**src/rtl/pianotile_pkg.sv**
```systemverilog
// ---------------------------------------------------------------------------
// pianotile_pkg
//   Shared definitions for the piano-tile hit judge:
//     game_state_t : game FSM encoding (IDLE/PLAY/OVER), also the state output
//     ERR_W        : width of the faulty-row counter
//     POP_MAX_W    : widest vector the popcount helper accepts
//     popcount()   : number of set bits in a vector (zero-extend narrower inputs)
// ---------------------------------------------------------------------------
package pianotile_pkg;

    typedef enum logic [1:0] {
        ST_IDLE = 2'b00,
        ST_PLAY = 2'b01,
        ST_OVER = 2'b10
    } game_state_t;

    localparam int ERR_W     = 8;
    localparam int POP_MAX_W = 32;

    function automatic logic [5:0] popcount(input logic [POP_MAX_W-1:0] v);
        logic [5:0] n;
        n = '0;
        for (int i = 0; i < POP_MAX_W; i++) begin
            n = n + 6'(v[i]);
        end
        return n;
    endfunction

endpackage

```
**src/rtl/lane_hit_judge_btn_debounce.sv**
```systemverilog
// ---------------------------------------------------------------------------
// lane_btn_debounce
//   One lane of the button path: 2-flop synchroniser on the raw active-low
//   button, a debouncer that accepts a new level only after DEB_SAMPLES
//   consecutive sample points disagree with the current level, and a 1-clk
//   press pulse on every released->pressed change of the debounced level.
// Ports
//   clk       in  system clock
//   rst       in  asynchronous active-low reset
//   sample_en in  1-clk strobe from the shared sample divider
//   btn_n     in  raw asynchronous button, 0 = pressed
//   press     out 1-clk pulse on a debounced press
// ---------------------------------------------------------------------------
module lane_btn_debounce #(
    parameter int DEB_SAMPLES = 4
) (
    input  logic clk,
    input  logic rst,
    input  logic sample_en,
    input  logic btn_n,
    output logic press
);

    // The counter only has to reach DEB_SAMPLES-1: the DEB_SAMPLES-th
    // disagreeing sample flips the level directly.
    localparam int CNT_W = (DEB_SAMPLES > 1) ? $clog2(DEB_SAMPLES) : 1;
    localparam logic [CNT_W-1:0] CNT_LAST = CNT_W'(DEB_SAMPLES - 1);

    // Synchroniser holds the pressed sense (inverted button), so a cleared
    // register means "released".
    logic             sync_meta_reg;
    logic             sync_reg;
    logic             level_reg;
    logic [CNT_W-1:0] deb_cnt_reg;
    logic             press_reg;

    always_ff @(posedge clk or negedge rst) begin
        if (!rst) begin
            sync_meta_reg <= 1'b0;
            sync_reg      <= 1'b0;
            level_reg     <= 1'b0;
            deb_cnt_reg   <= '0;
            press_reg     <= 1'b0;
        end else begin
            sync_meta_reg <= ~btn_n;
            sync_reg      <= sync_meta_reg;
            press_reg     <= 1'b0;
            if (sample_en) begin
                if (sync_reg != level_reg) begin
                    if (deb_cnt_reg == CNT_LAST) begin
                        level_reg   <= sync_reg;
                        deb_cnt_reg <= '0;
                        // Only the released->pressed direction produces a pulse.
                        press_reg   <= sync_reg;
                    end else begin
                        deb_cnt_reg <= deb_cnt_reg + 1'b1;
                    end
                end else begin
                    // Any agreeing sample breaks the run of disagreeing ones.
                    deb_cnt_reg <= '0;
                end
            end
        end
    end

    assign press = press_reg;

endmodule

```
**src/rtl/lane_hit_judge.sv**
```systemverilog
// ---------------------------------------------------------------------------
// lane_hit_judge
//   N-lane hit judge for the piano-tile game. Debounced button presses are
//   latched per lane and judged against the current tile row on every
//   beat_tick while playing. Keeps score, combo and faulty-row count and runs
//   the IDLE/PLAY/OVER game state machine.
// Ports
//   clk         in   system clock
//   rst         in   asynchronous active-low reset
//   start       in   1-clk pulse: begin/restart a game (ignored in PLAY)
//   beat_tick   in   1-clk pulse: close the current judgement window
//   tile        in   expected notes of the current row (bit i = lane i)
//   btn_n       in   raw buttons, 0 = pressed
//   state       out  00 IDLE, 01 PLAY, 10 OVER
//   score       out  saturating accumulated hits
//   combo       out  saturating count of consecutive perfect non-empty rows
//   err_cnt     out  faulty rows this game
//   row_valid   out  1-clk pulse when row_hits/row_perfect are updated
//   row_hits    out  hit count of the last judged row
//   row_perfect out  last judged row was fully correct
// ---------------------------------------------------------------------------
module lane_hit_judge
    import pianotile_pkg::*;
#(
    parameter int LANES           = 3,
    parameter int SAMPLE_DIV_LOG2 = 8,
    parameter int DEB_SAMPLES     = 4,
    parameter int SCORE_W         = 16,
    parameter int COMBO_W         = 8,
    parameter int MAX_ERR         = 3
) (
    input  logic                       clk,
    input  logic                       rst,
    input  logic                       start,
    input  logic                       beat_tick,
    input  logic [LANES-1:0]           tile,
    input  logic [LANES-1:0]           btn_n,
    output logic [1:0]                 state,
    output logic [SCORE_W-1:0]         score,
    output logic [COMBO_W-1:0]         combo,
    output logic [ERR_W-1:0]           err_cnt,
    output logic                       row_valid,
    output logic [$clog2(LANES+1)-1:0] row_hits,
    output logic                       row_perfect
);

    localparam int HIT_W = $clog2(LANES + 1);
    localparam logic [ERR_W-1:0] ERR_LIMIT = ERR_W'(MAX_ERR);

    // ------------------------------------------------------------------
    // Shared sample strobe for all lane debouncers
    // ------------------------------------------------------------------
    logic sample_en;

    generate
        if (SAMPLE_DIV_LOG2 == 0) begin : g_no_div
            assign sample_en = 1'b1;
        end else begin : g_div
            logic [SAMPLE_DIV_LOG2-1:0] div_cnt_reg;
            always_ff @(posedge clk or negedge rst) begin
                if (!rst) begin
                    div_cnt_reg <= '0;
                end else begin
                    div_cnt_reg <= div_cnt_reg + 1'b1;
                end
            end
            assign sample_en = (div_cnt_reg == '0);
        end
    endgenerate

    // ------------------------------------------------------------------
    // Per-lane button conditioning
    // ------------------------------------------------------------------
    logic [LANES-1:0] press;

    generate
        for (genvar gi = 0; gi < LANES; gi++) begin : g_lane
            lane_btn_debounce #(
                .DEB_SAMPLES(DEB_SAMPLES)
            ) u_deb (
                .clk      (clk),
                .rst      (rst),
                .sample_en(sample_en),
                .btn_n    (btn_n[gi]),
                .press    (press[gi])
            );
        end
    endgenerate

    // ------------------------------------------------------------------
    // State and result registers
    // ------------------------------------------------------------------
    game_state_t        state_reg;
    logic [SCORE_W-1:0] score_reg;
    logic [COMBO_W-1:0] combo_reg;
    logic [ERR_W-1:0]   err_reg;
    logic               row_valid_reg;
    logic [HIT_W-1:0]   row_hits_reg;
    logic               row_perfect_reg;
    logic [LANES-1:0]   press_lat_reg;

    // ------------------------------------------------------------------
    // Press latches: cleared by the judging tick, but a press arriving in
    // that same cycle is ORed in after the clear so it lands in the next
    // window. Held clear whenever the game is not running.
    // ------------------------------------------------------------------
    always_ff @(posedge clk or negedge rst) begin
        if (!rst) begin
            press_lat_reg <= '0;
        end else if (state_reg == ST_PLAY) begin
            press_lat_reg <= (beat_tick ? '0 : press_lat_reg) | press;
        end else begin
            press_lat_reg <= '0;
        end
    end

    // ------------------------------------------------------------------
    // Judge datapath (combinational, consumed only on a PLAY tick)
    // ------------------------------------------------------------------
    logic [LANES-1:0]   hit_v;
    logic [LANES-1:0]   wrong_v;
    logic [LANES-1:0]   missed_v;
    logic               perfect;
    logic [HIT_W-1:0]   hit_cnt;
    logic [SCORE_W:0]   score_sum;
    logic [SCORE_W-1:0] score_judged;
    logic [COMBO_W-1:0] combo_judged;
    logic [ERR_W-1:0]   err_judged;
    logic               go_over;

    always_comb begin
        hit_v    = tile & press_lat_reg;
        wrong_v  = ~tile & press_lat_reg;
        missed_v = tile & ~press_lat_reg;
        perfect  = (wrong_v == '0) && (missed_v == '0);
        hit_cnt  = HIT_W'(popcount(POP_MAX_W'(hit_v)));

        // One extra bit catches the carry out for saturation.
        score_sum    = {1'b0, score_reg} + (SCORE_W + 1)'(hit_cnt);
        score_judged = score_sum[SCORE_W] ? '1 : score_sum[SCORE_W-1:0];

        // An empty row answered with no press keeps the combo as is.
        combo_judged = '0;
        if (perfect && (tile != '0)) begin
            combo_judged = (combo_reg == '1) ? combo_reg : combo_reg + 1'b1;
        end else if (perfect) begin
            combo_judged = combo_reg;
        end

        err_judged = perfect ? err_reg : err_reg + 1'b1;
        go_over    = (err_judged == ERR_LIMIT);
    end

    // ------------------------------------------------------------------
    // Game FSM with registered outputs
    // ------------------------------------------------------------------
    always_ff @(posedge clk or negedge rst) begin
        if (!rst) begin
            state_reg       <= ST_IDLE;
            score_reg       <= '0;
            combo_reg       <= '0;
            err_reg         <= '0;
            row_valid_reg   <= 1'b0;
            row_hits_reg    <= '0;
            row_perfect_reg <= 1'b0;
        end else begin
            row_valid_reg <= 1'b0;
            case (state_reg)
                ST_IDLE, ST_OVER: begin
                    // A tick arriving together with start is simply dropped.
                    if (start) begin
                        state_reg       <= ST_PLAY;
                        score_reg       <= '0;
                        combo_reg       <= '0;
                        err_reg         <= '0;
                        row_hits_reg    <= '0;
                        row_perfect_reg <= 1'b0;
                    end
                end
                ST_PLAY: begin
                    if (beat_tick) begin
                        row_valid_reg   <= 1'b1;
                        row_hits_reg    <= hit_cnt;
                        row_perfect_reg <= perfect;
                        score_reg       <= score_judged;
                        combo_reg       <= combo_judged;
                        err_reg         <= err_judged;
                        if (go_over) begin
                            state_reg <= ST_OVER;
                        end
                    end
                end
                default: begin
                    state_reg <= ST_IDLE;
                end
            endcase
        end
    end

    assign state       = state_reg;
    assign score       = score_reg;
    assign combo       = combo_reg;
    assign err_cnt     = err_reg;
    assign row_valid   = row_valid_reg;
    assign row_hits    = row_hits_reg;
    assign row_perfect = row_perfect_reg;

endmodule

```
**config.mk**
```make
export PLATFORM = asap7
export DESIGN_NAME = lane_hit_judge
export DESIGN_NICKNAME = d
export VERILOG_FILES = /design/src/rtl/pianotile_pkg.sv /design/src/rtl/lane_hit_judge_btn_debounce.sv /design/src/rtl/lane_hit_judge.sv
export SDC_FILE = /design/constraint.sdc
export NUM_CORES = 1
export LEC_CHECK = 0
export BUFFER_PORTS_ARGS = -buffer_cell BUFx2_ASAP7_75t_R
export CAP_MARGIN = 20
export CORE_MARGIN = 3
export CORE_UTILIZATION = 48
export CORNER = TC
export DETAILED_ROUTE_END_ITERATION = 8
export GPL_ROUTABILITY_DRIVEN = 0
export HOLD_SLACK_MARGIN = 8.0
export PLACE_DENSITY = 0.72
export SKIP_LAST_GASP = 1
export SYNTH_ARGS = -nofsm -noshare
export SYNTH_HDL_FRONTEND = slang
export SYNTH_SLANG_ARGS = --single-unit
export TNS_END_PERCENT = 20
```
**constraint.sdc**
```tcl
# times in ps, capacitances in fF
create_clock -name clk -period 450 [get_ports clk]
set_clock_uncertainty 10 [all_clocks]
set_input_delay 67.5 -clock clk [delete_from_list [all_inputs] [get_ports clk]]
set_output_delay 67.5 -clock clk [all_outputs]
set_load 0.5 [all_outputs]
```
==> results of run 1 <==
## placed cells by master, fill, tap and decap left out, types with 5 or more instances in the layout
master and n:
INVx1 69, DFFASRHQNx1 67, TIEHIx1 67, BUFx2 62
OR3x1 33, AO21x1 30, OAI21x1 22, OA21x2 21
BUFx3 16, NAND2x1 14, OR4x1 14, AOI21x1 11
AND3x1 10, AND2x2 9, XOR2x2 9, OR2x2 7
NOR2x1 6, AND4x1 6, OAI22x1 5
## kinds of logic (layout without fill, tap and decap cells)
family,count (synthesis),count (layout),synth area share (%)
XOR/XNOR,12,12,3.659
adder cells (fa/ha/maj),2,2,0.7761
buffers and inverters,82,156,7.816
other,1,67,0.08315
AO/OA/AOI/OAI,101,101,20.73
flip-flops,67,67,48.28
AND/OR/NAND/NOR,106,106,18.65
## layout make-up
class                      count  area, um^2  share of cell area, %
sequential                    67       25.40                  39.83
clock buffer                  13       1.385                  2.172
tap                           74       2.158                  3.384
timing repair buffer          72       5.701                  8.939
multi-input combinational    221       23.05                  36.15
clock inverter                 1     0.07290                 0.1143
tie                           67       2.931                  4.595
inverter                      70       3.076                  4.824
## per-layer routing
layer	vias to the layer above	track usage, %	wire [um]
M7	-	0	0
M6	0	0	0
M5	0	1.778	40
M4	44	1.474	92
M3	225	9.662	535
M2	2123	10.31	393
M1	1456	-	-
## per-stage QoR
stage | hold WS, ps | power (mW) | instances
finish | 27.05 | 0.3864 | 585
global route | 19.54 | 0.4040 | 585
CTS | 8.112 | 0.3899 | 582
detailed placement | 38.18 | 0.2806 | 562
global placement | 37.14 | 0.2787 | 562
floorplan | 36.34 | 0.2509 | 437
## critical path, stage by stage (launching register included)
cell and delay, ps:
DFFASRHQNx1 64, INVx1 10, AND2x2 23, FAx1 65, OR2x2 34, FAx1 34
INVx1 24, OR5x1 53, OR5x2 60, BUFx6f 25, AO21x2 28, NAND2x2 12
## timing repair
item / in CTS / in global routing
endpoints found under the setup margin: 15 / 16
pin swaps: 4 / 2
cloned: 0 / 0
hold buffers: 4 / 2
hold endpoints to repair: 3 / 2
setup buffers: 2 / 1
## power by group through the flow
stage | Clock (mW) | Sequential [mW] | Combinational [mW]
floorplan | 0 | 0.141 | 0.110
global placement | 0 | 0.147 | 0.131
detailed placement | 0 | 0.148 | 0.133
CTS | 0.112 | 0.144 | 0.134
global route | 0.118 | 0.145 | 0.141
finish | 0.110 | 0.144 | 0.133
## worst paths after layout
kind	end	slack [ps]
setup / recovery	score[3]	-11
setup reg to reg	score[3]	-11
max in group asynchronous	score[13]	296
hold / removal	g_lane[2].u_deb.sync_meta_reg	27
min in group asynchronous	row_valid	27
hold reg to reg	g_lane[1].u_deb.sync_reg	36
==> results.txt, run 1 <==
Worst reg2reg startpoint: press_lat_reg[1]
Post-synthesis sequential area ratio: 48.28%
Library cells used by synthesis: 34
Hold path start: btn_n[2]
#FFs+latches synth: 67
Total negative slack: -62.14 ps
Largest net degree at the start of global routing: 44
Pwr Density: 6059 nW/um^2
Int Pwr: 232.0 uW
DIE AREA: 271.2 um^2
Row count: 37
Initial core utilization: 50.53%
Slew Viols, Final: 0
Maxcap violations: 0
Number of flip-flops in the largest register: 16
Reg clk slew, reported paths: 31 ps
Clk root buf: BUFx2
Cell taking the most area after synthesis: DFFASRHQNx1
Asr flop ratio synth: 100.0%
Grt total ovfl: 0
Crit path launch: press_lat_reg[1]
Vias in the first global route: 3461
Worst-Skew Late Latency: 62 ps
Unrepaired setup endpoints after global routing: yes
WHS Path Cells: 4
CP Data Arrival Time: 497 ps
Final Net Count: 520
Final Hold Vio Count: 0
WL per Instance: 1.815 um
CTS Sinks: 67
Syn Inst Count: 371
Ant diodes: 0
Worst-case reg-to-reg path depth: 11
# DRC: 0
Core Region: 104.1 um^2
Design area: 63.77 um^2
Buffers on Ports: 47
Die W: 16.47 um
Top cells by area, synth: DFFASRHQNx1 48%, INVx1 5.7%, OR3x1 5.5%
CP Max Fanout: 7
Hold Crit Class: primary input to flop
Crit path kind: flop to flop
Crit path capture type: flop
Final WS setup: -10.94 ps
Slew at the pin closest to its max-slew limit: 188.1 ps
Failing checks: negative setup slack
Fillers: 574
Yosys Warn Count: 1
Layout cell share with drive strength beyond 1: 28.18%
Global-route wire length before repair: 1680 um
Resize count post-CTS: 0
Minimum clock period: 460.9 ps
Psw: 154.4 uW
Count leader, synth: INVx1
Post-DR vias/cell: 6.578
Top cells by count, synth: 69 x INVx1, 67 x DFFASRHQNx1, 33 x OR3x1
Outcome: finished with violations
Clk buf depth: 2
Final core occ: 61.25%
First-pass DRT Iterations: 4
Syn avg cell area: 0.1418 um^2
Area growth syn-to-layout: 21.23%
WL final: 1062 um
Iteration-0 DRC Markers: 66
Sw frac: 39.96%
Clock share of power: 28.4%
TritonCTS clock tree: built
Peak Freq: 2169 MHz
Critical Path RT: 486 ps
Place WS: -35.98 ps
H-tree levels: 3
Slew HR: 41.22%
Synth Cell Area: 52.61 um^2
Final Cycle Share: 102.4%
DR vias: 3848
Logic pwr share: 34.3%
Synth Flop Type: DFFASRHQNx1
Final ANT Viol Nets: 0
Final setup vio count: 12
Crit start category: flop
Share of power burned in registers: 37.3%
Leakage: 49.10 nW
I/O pins: 48
VDD IR max: 3005 uV
Placed cell areas: 61.62 um^2
Die height: 16.47 um
DP HPWL: 819.7 um
TritonCTS buffer count: 9
Top cell type's share of synthesized area: 48.28%
GRT Total Usage: 4.782%
Power figures use the tool's default switching activity.
==> run 2, diff against run 1 <==
--- a/config.mk
+++ b/config.mk
@@ -10,11 +10,11 @@
 export CORE_MARGIN = 3
 export CORE_UTILIZATION = 48
 export CORNER = TC
+export CTS_BUF_LIST = BUFx16f_ASAP7_75t_R
 export DETAILED_ROUTE_END_ITERATION = 8
 export GPL_ROUTABILITY_DRIVEN = 0
 export HOLD_SLACK_MARGIN = 8.0
 export PLACE_DENSITY = 0.72
-export SKIP_LAST_GASP = 1
 export SYNTH_ARGS = -nofsm -noshare
 export SYNTH_HDL_FRONTEND = slang
 export SYNTH_SLANG_ARGS = --single-unit
==> run 2 against run 1 <==
Effect of this change:
- the run still ends with negative setup slack unresolved
- via count decreased by 1.9%
- total power increased by 27%
- register-to-register slack improved by 2 ps
- global-route usage about the same
- final cell count decreased by 1.4%
- sequential cell count unchanged
- critical path depth unchanged
- first-iteration DRC count decreased by 12%
- die area unchanged
- largest power group is now the clock network
==> results.txt, run 2 (same netlist as run 1, synthesis figures left out) <==
Iteration-0 DRC Markers: 58
Crit-path slowest cell: FAx1
CTS Sinks: 67
# DRC: 0
Hold Crit Class: primary input to flop
Psw: 171.4 uW
H-tree levels: 3
CP Max Fanout: 7
Clock share of power: 43.5%
Hold Buf Count CTS: 0
Cells along the critical path: INVx1, AND2x2, FAx1, OR2x2, FAx1, INVx1, OR5x1, OR5x2, BUFx6f, AO21x2, NAND2x2
Unrepaired setup endpoints after global routing: yes
Peak Freq: 2177 MHz
Row count: 37
Design area: 64.90 um^2
First-pass DRT Iterations: 4
Crit path kind: flop to flop
M2 Track Usage GR: 10.28%
M4 Track Usage GR: 1.342%
I/O pins: 48
Commonest non-fill, non-tap cell in the layout: INVx1
GRT Total Usage: 4.751%
Final WS setup: -9.416 ps
DP HPWL: 819.7 um
Final ANT Viol Nets: 0
TritonCTS buffer count: 9
Reg clk slew, reported paths: 10 ps
TritonCTS clock tree: built
Buffers on Ports: 47
DIE AREA: 271.2 um^2
Failing checks: negative setup slack
WL final: 1063 um
Largest net degree at the start of global routing: 44
Post-DR vias/cell: 6.539
Crit start category: flop
Place WS: -35.98 ps
Maxcap violations: 0
Initial core utilization: 50.53%
CP max stage delay: 67 ps
Placed cell areas: 61.62 um^2
Pwr Density: 7582 nW/um^2
Busiest layer in global routing: M2
Crit path capture type: flop
Final Hold Vio Count: 0
Clk buf depth: 2
Most frequent cells in the layout: 69 x INVx1, 67 x DFFASRHQNx1, 67 x TIEHIx1
VDD IR max: 4533 uV
Final Net Count: 512
Minimum clock period: 459.4 ps
Die height: 16.47 um
WHS Path Cells: 2
DR vias: 3773
Clk root buf: BUFx16f
Die W: 16.47 um
Slew HR: 40.68%
Critical Path RT: 467 ps
Logic pwr share: 26.8%
Final core occ: 62.33%
CP Data Arrival Time: 476 ps
Area growth syn-to-layout: 23.36%
Final setup vio count: 12
Outcome: finished with violations
Global-route wire length before repair: 1674 um
Share of power burned in registers: 29.7%
Int Pwr: 320.6 uW
Total negative slack: -50.23 ps
Sw frac: 34.84%
Grt total ovfl: 0
Worst-case reg-to-reg path depth: 11
Core Region: 104.1 um^2
Fillers: 568
Pwr Total: 492.0 uW
Number of flip-flops in the largest register: 16
Worst-Skew Late Latency: 46 ps
M3 Track Usage GR: 9.651%
Ant diodes: 0
Leakage: 51.45 nW
Slew Viols, Final: 0
Vias in the first global route: 3447
WL per Instance: 1.842 um
Layout cell share with drive strength beyond 1: 27.04%
Slew at the pin closest to its max-slew limit: 189.8 ps
Final Cycle Share: 102.1%
==> run 2: cell count changes in the layout (fill, tap and decap cells not counted) <==
cell / change
BUFx2: -15
BUFx16f: +9
INVx2: +4
BUFx8: -3
BUFx3: -2
BUFx10: -1
==> run 2: power by group through the flow <==
stage	Combinational [mW]	Clock, mW	Sequential, mW
3_5_place_dp	0.133	0	0.148
6_report	0.132	0.214	0.146
4_1_cts	0.133	0.216	0.146
2_1_floorplan	0.110	0	0.141
3_3_place_gp	0.131	0	0.147
5_1_grt	0.140	0.222	0.147
==> run 2: path summary, 6_finish.rpt <==
path	slack (ps)	endpoint	startpoint
hold reg to reg	37	g_lane[1].u_deb.sync_reg	g_lane[1].u_deb.sync_meta_reg
max in group asynchronous	274	score[13]	rst
setup / recovery	-9	score[3]	press_lat_reg[1]
min in group asynchronous	47	row_valid	rst
setup reg to reg	-9	score[3]	press_lat_reg[1]
hold / removal	18	g_lane[0].u_deb.sync_meta_reg	btn_n[0]
==> run 2: critical path, delay by kind of cell (launching register included) <==
family / cells / cell delay [ps]
AO/OA/AOI/OAI: 1 / 28
buffers and inverters: 3 / 59
adder cells (fa/ha/maj): 2 / 102
flip-flops: 1 / 58
AND/OR/NAND/NOR: 5 / 182
==> run 2: timing repair <==
item,4_1_cts,5_1_grt
resized for setup,0,0
pin swaps,9,3
cloned,0,0
setup buffers,0,1
setup endpoints to repair,14,16
==> run 2: final cells by class <==
cell class / count / area, um^2 / area share (%)
Clock buffer: 9 / 2.887 / 4.448
Clock inverter: 5 / 0.3062 / 0.4718
Inverter: 70 / 3.076 / 4.741
Multi-Input combinational cell: 221 / 23.05 / 35.52
Sequential cell: 67 / 25.40 / 39.14
Tap cell: 74 / 2.158 / 3.325
Tie cell: 67 / 2.931 / 4.516
Timing Repair Buffer: 64 / 5.088 / 7.841
==> run 2: stage by stage <==
step,hold WS [ps],instances
finish,17.97,577
detailed placement,38.18,562
global placement,37.14,562
global route,16.52,577
floorplan,36.34,437
CTS,15.63,576
==> run 2: layer usage <==
layer	vias to the layer above	wire, um
M4	45	86
M6	0	0
M3	201	542
M5	0	41
M2	2087	393
M1	1440	-
M7	-	0
==> run 3, diff against run 2 <==
==> constraint.sdc (replaced) <==
# times in ps, capacitances in fF
create_clock -name clk -period 450 [get_ports clk]
set_clock_uncertainty 10 [all_clocks]
set_input_delay 45 -clock clk [delete_from_list [all_inputs] [get_ports clk]]
set_output_delay 45 -clock clk [all_outputs]
set_load 0.5 [all_outputs]
==> run 3 against run 2 <==
Effect of this change:
- hold slack worse by 9.7 ps
- highest routed layer unchanged
- sequential cell count is the same
- the flow still finishes with violations (negative setup slack)
- final cell count up 0.52%
- largest power group unchanged
- total power decreased by 0.11%
- non-clock buffer count increased by 2
- wire length rose by 0.94%
- critical path depth stayed put
- critical endpoint unchanged
==> results.txt, run 3 (same netlist as run 1, synthesis figures left out) <==
First-pass DRT Iterations: 3
Die W: 16.47 um
Worst-Skew Late Latency: 49 ps
Critical Path RT: 467 ps
H-tree levels: 3
Final Cycle Share: 101.9%
Unrepaired setup endpoints after global routing: yes
Buffers on Ports: 47
Commonest non-fill, non-tap cell in the layout: INVx1
Leakage: 51.43 nW
Clk root buf: BUFx16f
TritonCTS clock tree: built
Final Non-Filler Cells: 580
Reg clk slew, reported paths: 10 ps
Ant diodes: 0
Hold Crit Class: primary input to flop
Final ANT Viol Nets: 0
Crit path capture type: flop
Initial core utilization: 50.53%
GRT Total Usage: 4.858%
Pwr Total: 491.5 uW
Core Region: 104.1 um^2
Cells along the critical path: INVx1, AND2x2, FAx1, OR2x2, FAx1, INVx1, OR5x1, OR5x2, BUFx6f, AO21x2, NAND2x2
Hold path start: btn_n[0]
TritonCTS buffer count: 9
Most frequent cells in the layout: 71 x INVx1, 67 x DFFASRHQNx1, 67 x TIEHIx1
Pwr Density: 7571 nW/um^2
Failing checks: negative setup slack
Crit path kind: flop to flop
Family with the most delay on the worst path: simple AND/OR/NAND/NOR gates
Layout cell share with drive strength beyond 1: 27.08%
WHS Path Cells: 3
Slew HR: 40.91%
Grt total ovfl: 0
Multi-input logic area: 23.05 um^2
Buf/Inv on CP: 3
WL final: 1073 um
Largest net degree at the start of global routing: 44
Minimum clock period: 458.8 ps
Critical R2R Capture: score[3]
DP HPWL: 816 um
Sequential cell area: 25.40 um^2
WL per Instance: 1.850 um
Outcome: finished with violations
Crit start category: flop
Final Hold Vio Count: 0
Final Net Count: 514
Placed cell areas: 61.24 um^2
Final setup vio count: 10
Die height: 16.47 um
CP Data Arrival Time: 475 ps
Post-DR vias/cell: 6.524
Area growth syn-to-layout: 23.42%
Clk buf depth: 2
Peak Freq: 2180 MHz
Number of flip-flops in the largest register: 16
Crit-path slowest cell: FAx1
Stages on worst setup path: 11
DR vias: 3784
CP Max Fanout: 9
Slew Viols, Final: 0
CP max stage delay: 68 ps
Iteration-0 DRC Markers: 97
Row count: 37
Global-route wire length before repair: 1693 um
Slew at the pin closest to its max-slew limit: 189.1 ps
DIE AREA: 271.2 um^2
Hold EP: g_lane[0].u_deb.sync_meta_reg
Maxcap violations: 0
VDD IR max: 3917 uV
Design area: 64.92 um^2
Final WS setup: -8.755 ps
Placed Cells: 559
CTS Sinks: 67
Worst-case reg-to-reg path depth: 11
Fillers: 553
I/O pins: 48
Worst reg2reg startpoint: press_lat_reg[1]
Vias in the first global route: 3483
# DRC: 0
FF-to-FF setup slack: -9 ps
## run 3: cell types whose count changed in the layout (fill, tap and decap cells not counted)
| cell | delta |
|---|---|
| BUFx2 | +3 |
| BUFx6f | -2 |
| INVx1 | +2 |
| BUFx3 | +1 |
| INVx3 | -1 |
## run 3: timing repair
| action | 4_1_cts | 5_1_grt |
|---|---|---|
| hold endpoints to repair | 3 | 0 |
| pin swaps | 6 | 2 |
| resized for setup | 0 | 0 |
| endpoints found under the setup margin | 16 | 16 |
| hold buffers | 3 | 0 |
| setup buffers | 1 | 2 |
## run 3: per-stage QoR
stage	worst slack (ps)	TNS (ps)	utilization [%]	hold slack, ps
2_1_floorplan	-56.40	-587.7	-	13.84
3_3_place_gp	-8.700	-59.62	58.82	37.47
3_5_place_dp	-19.32	-206.8	58.82	38.68
4_1_cts	-12.06	-91.15	62.19	8.649
5_1_grt	-25.25	-266.9	62.36	8.492
6_report	-8.755	-42.10	62.36	8.245
## run 3: layer usage
metal	vias up	wire length (um)	part of all wire, %	track usage, %
M2	2121	397	37	10.29
M1	1445	-	-	-
M5	0	32	3.0	1.349
M6	0	0	0	0
M7	-	0	0	0
M4	47	92	8.6	1.941
M3	171	551	51	9.994
## run 3: worst max-delay path by stage
| stage | startpoint | to |
|---|---|---|
| floorplan | press_lat_reg[0] | score[2] |
| global route | press_lat_reg[1] | score[3] |
| detailed placement | tile[1] | score[2] |
| finish | press_lat_reg[1] | score[3] |
| CTS | press_lat_reg[2] | score[3] |
| global placement | press_lat_reg[1] | score[2] |
## run 3: cell type report
class	count	share of cell area, %
inverter	70	4.738
tap	74	3.324
multi-input combinational	221	35.50
timing repair buffer	66	7.860
tie	67	4.514
clock buffer	9	4.446
sequential	67	39.12
clock inverter	6	0.4940
## run 3: where the power goes
part / switching [mW] / internal, mW / total (mW)
combinational: 0.0794 / 0.0525 / 0.132
clock: 0.0747 / 0.139 / 0.214
sequential: 0.0173 / 0.128 / 0.146
## run 3: worst reg2reg max path: stages, from the launching register on
cell         delay (ps)
DFFASRHQNx1          58
INVx1                10
AND2x2               23
FAx1                 68
OR2x2                34
FAx1                 34
INVx1                21
OR5x1                53
OR5x2                59
BUFx6f               26
AO21x2               29
NAND2x2              12
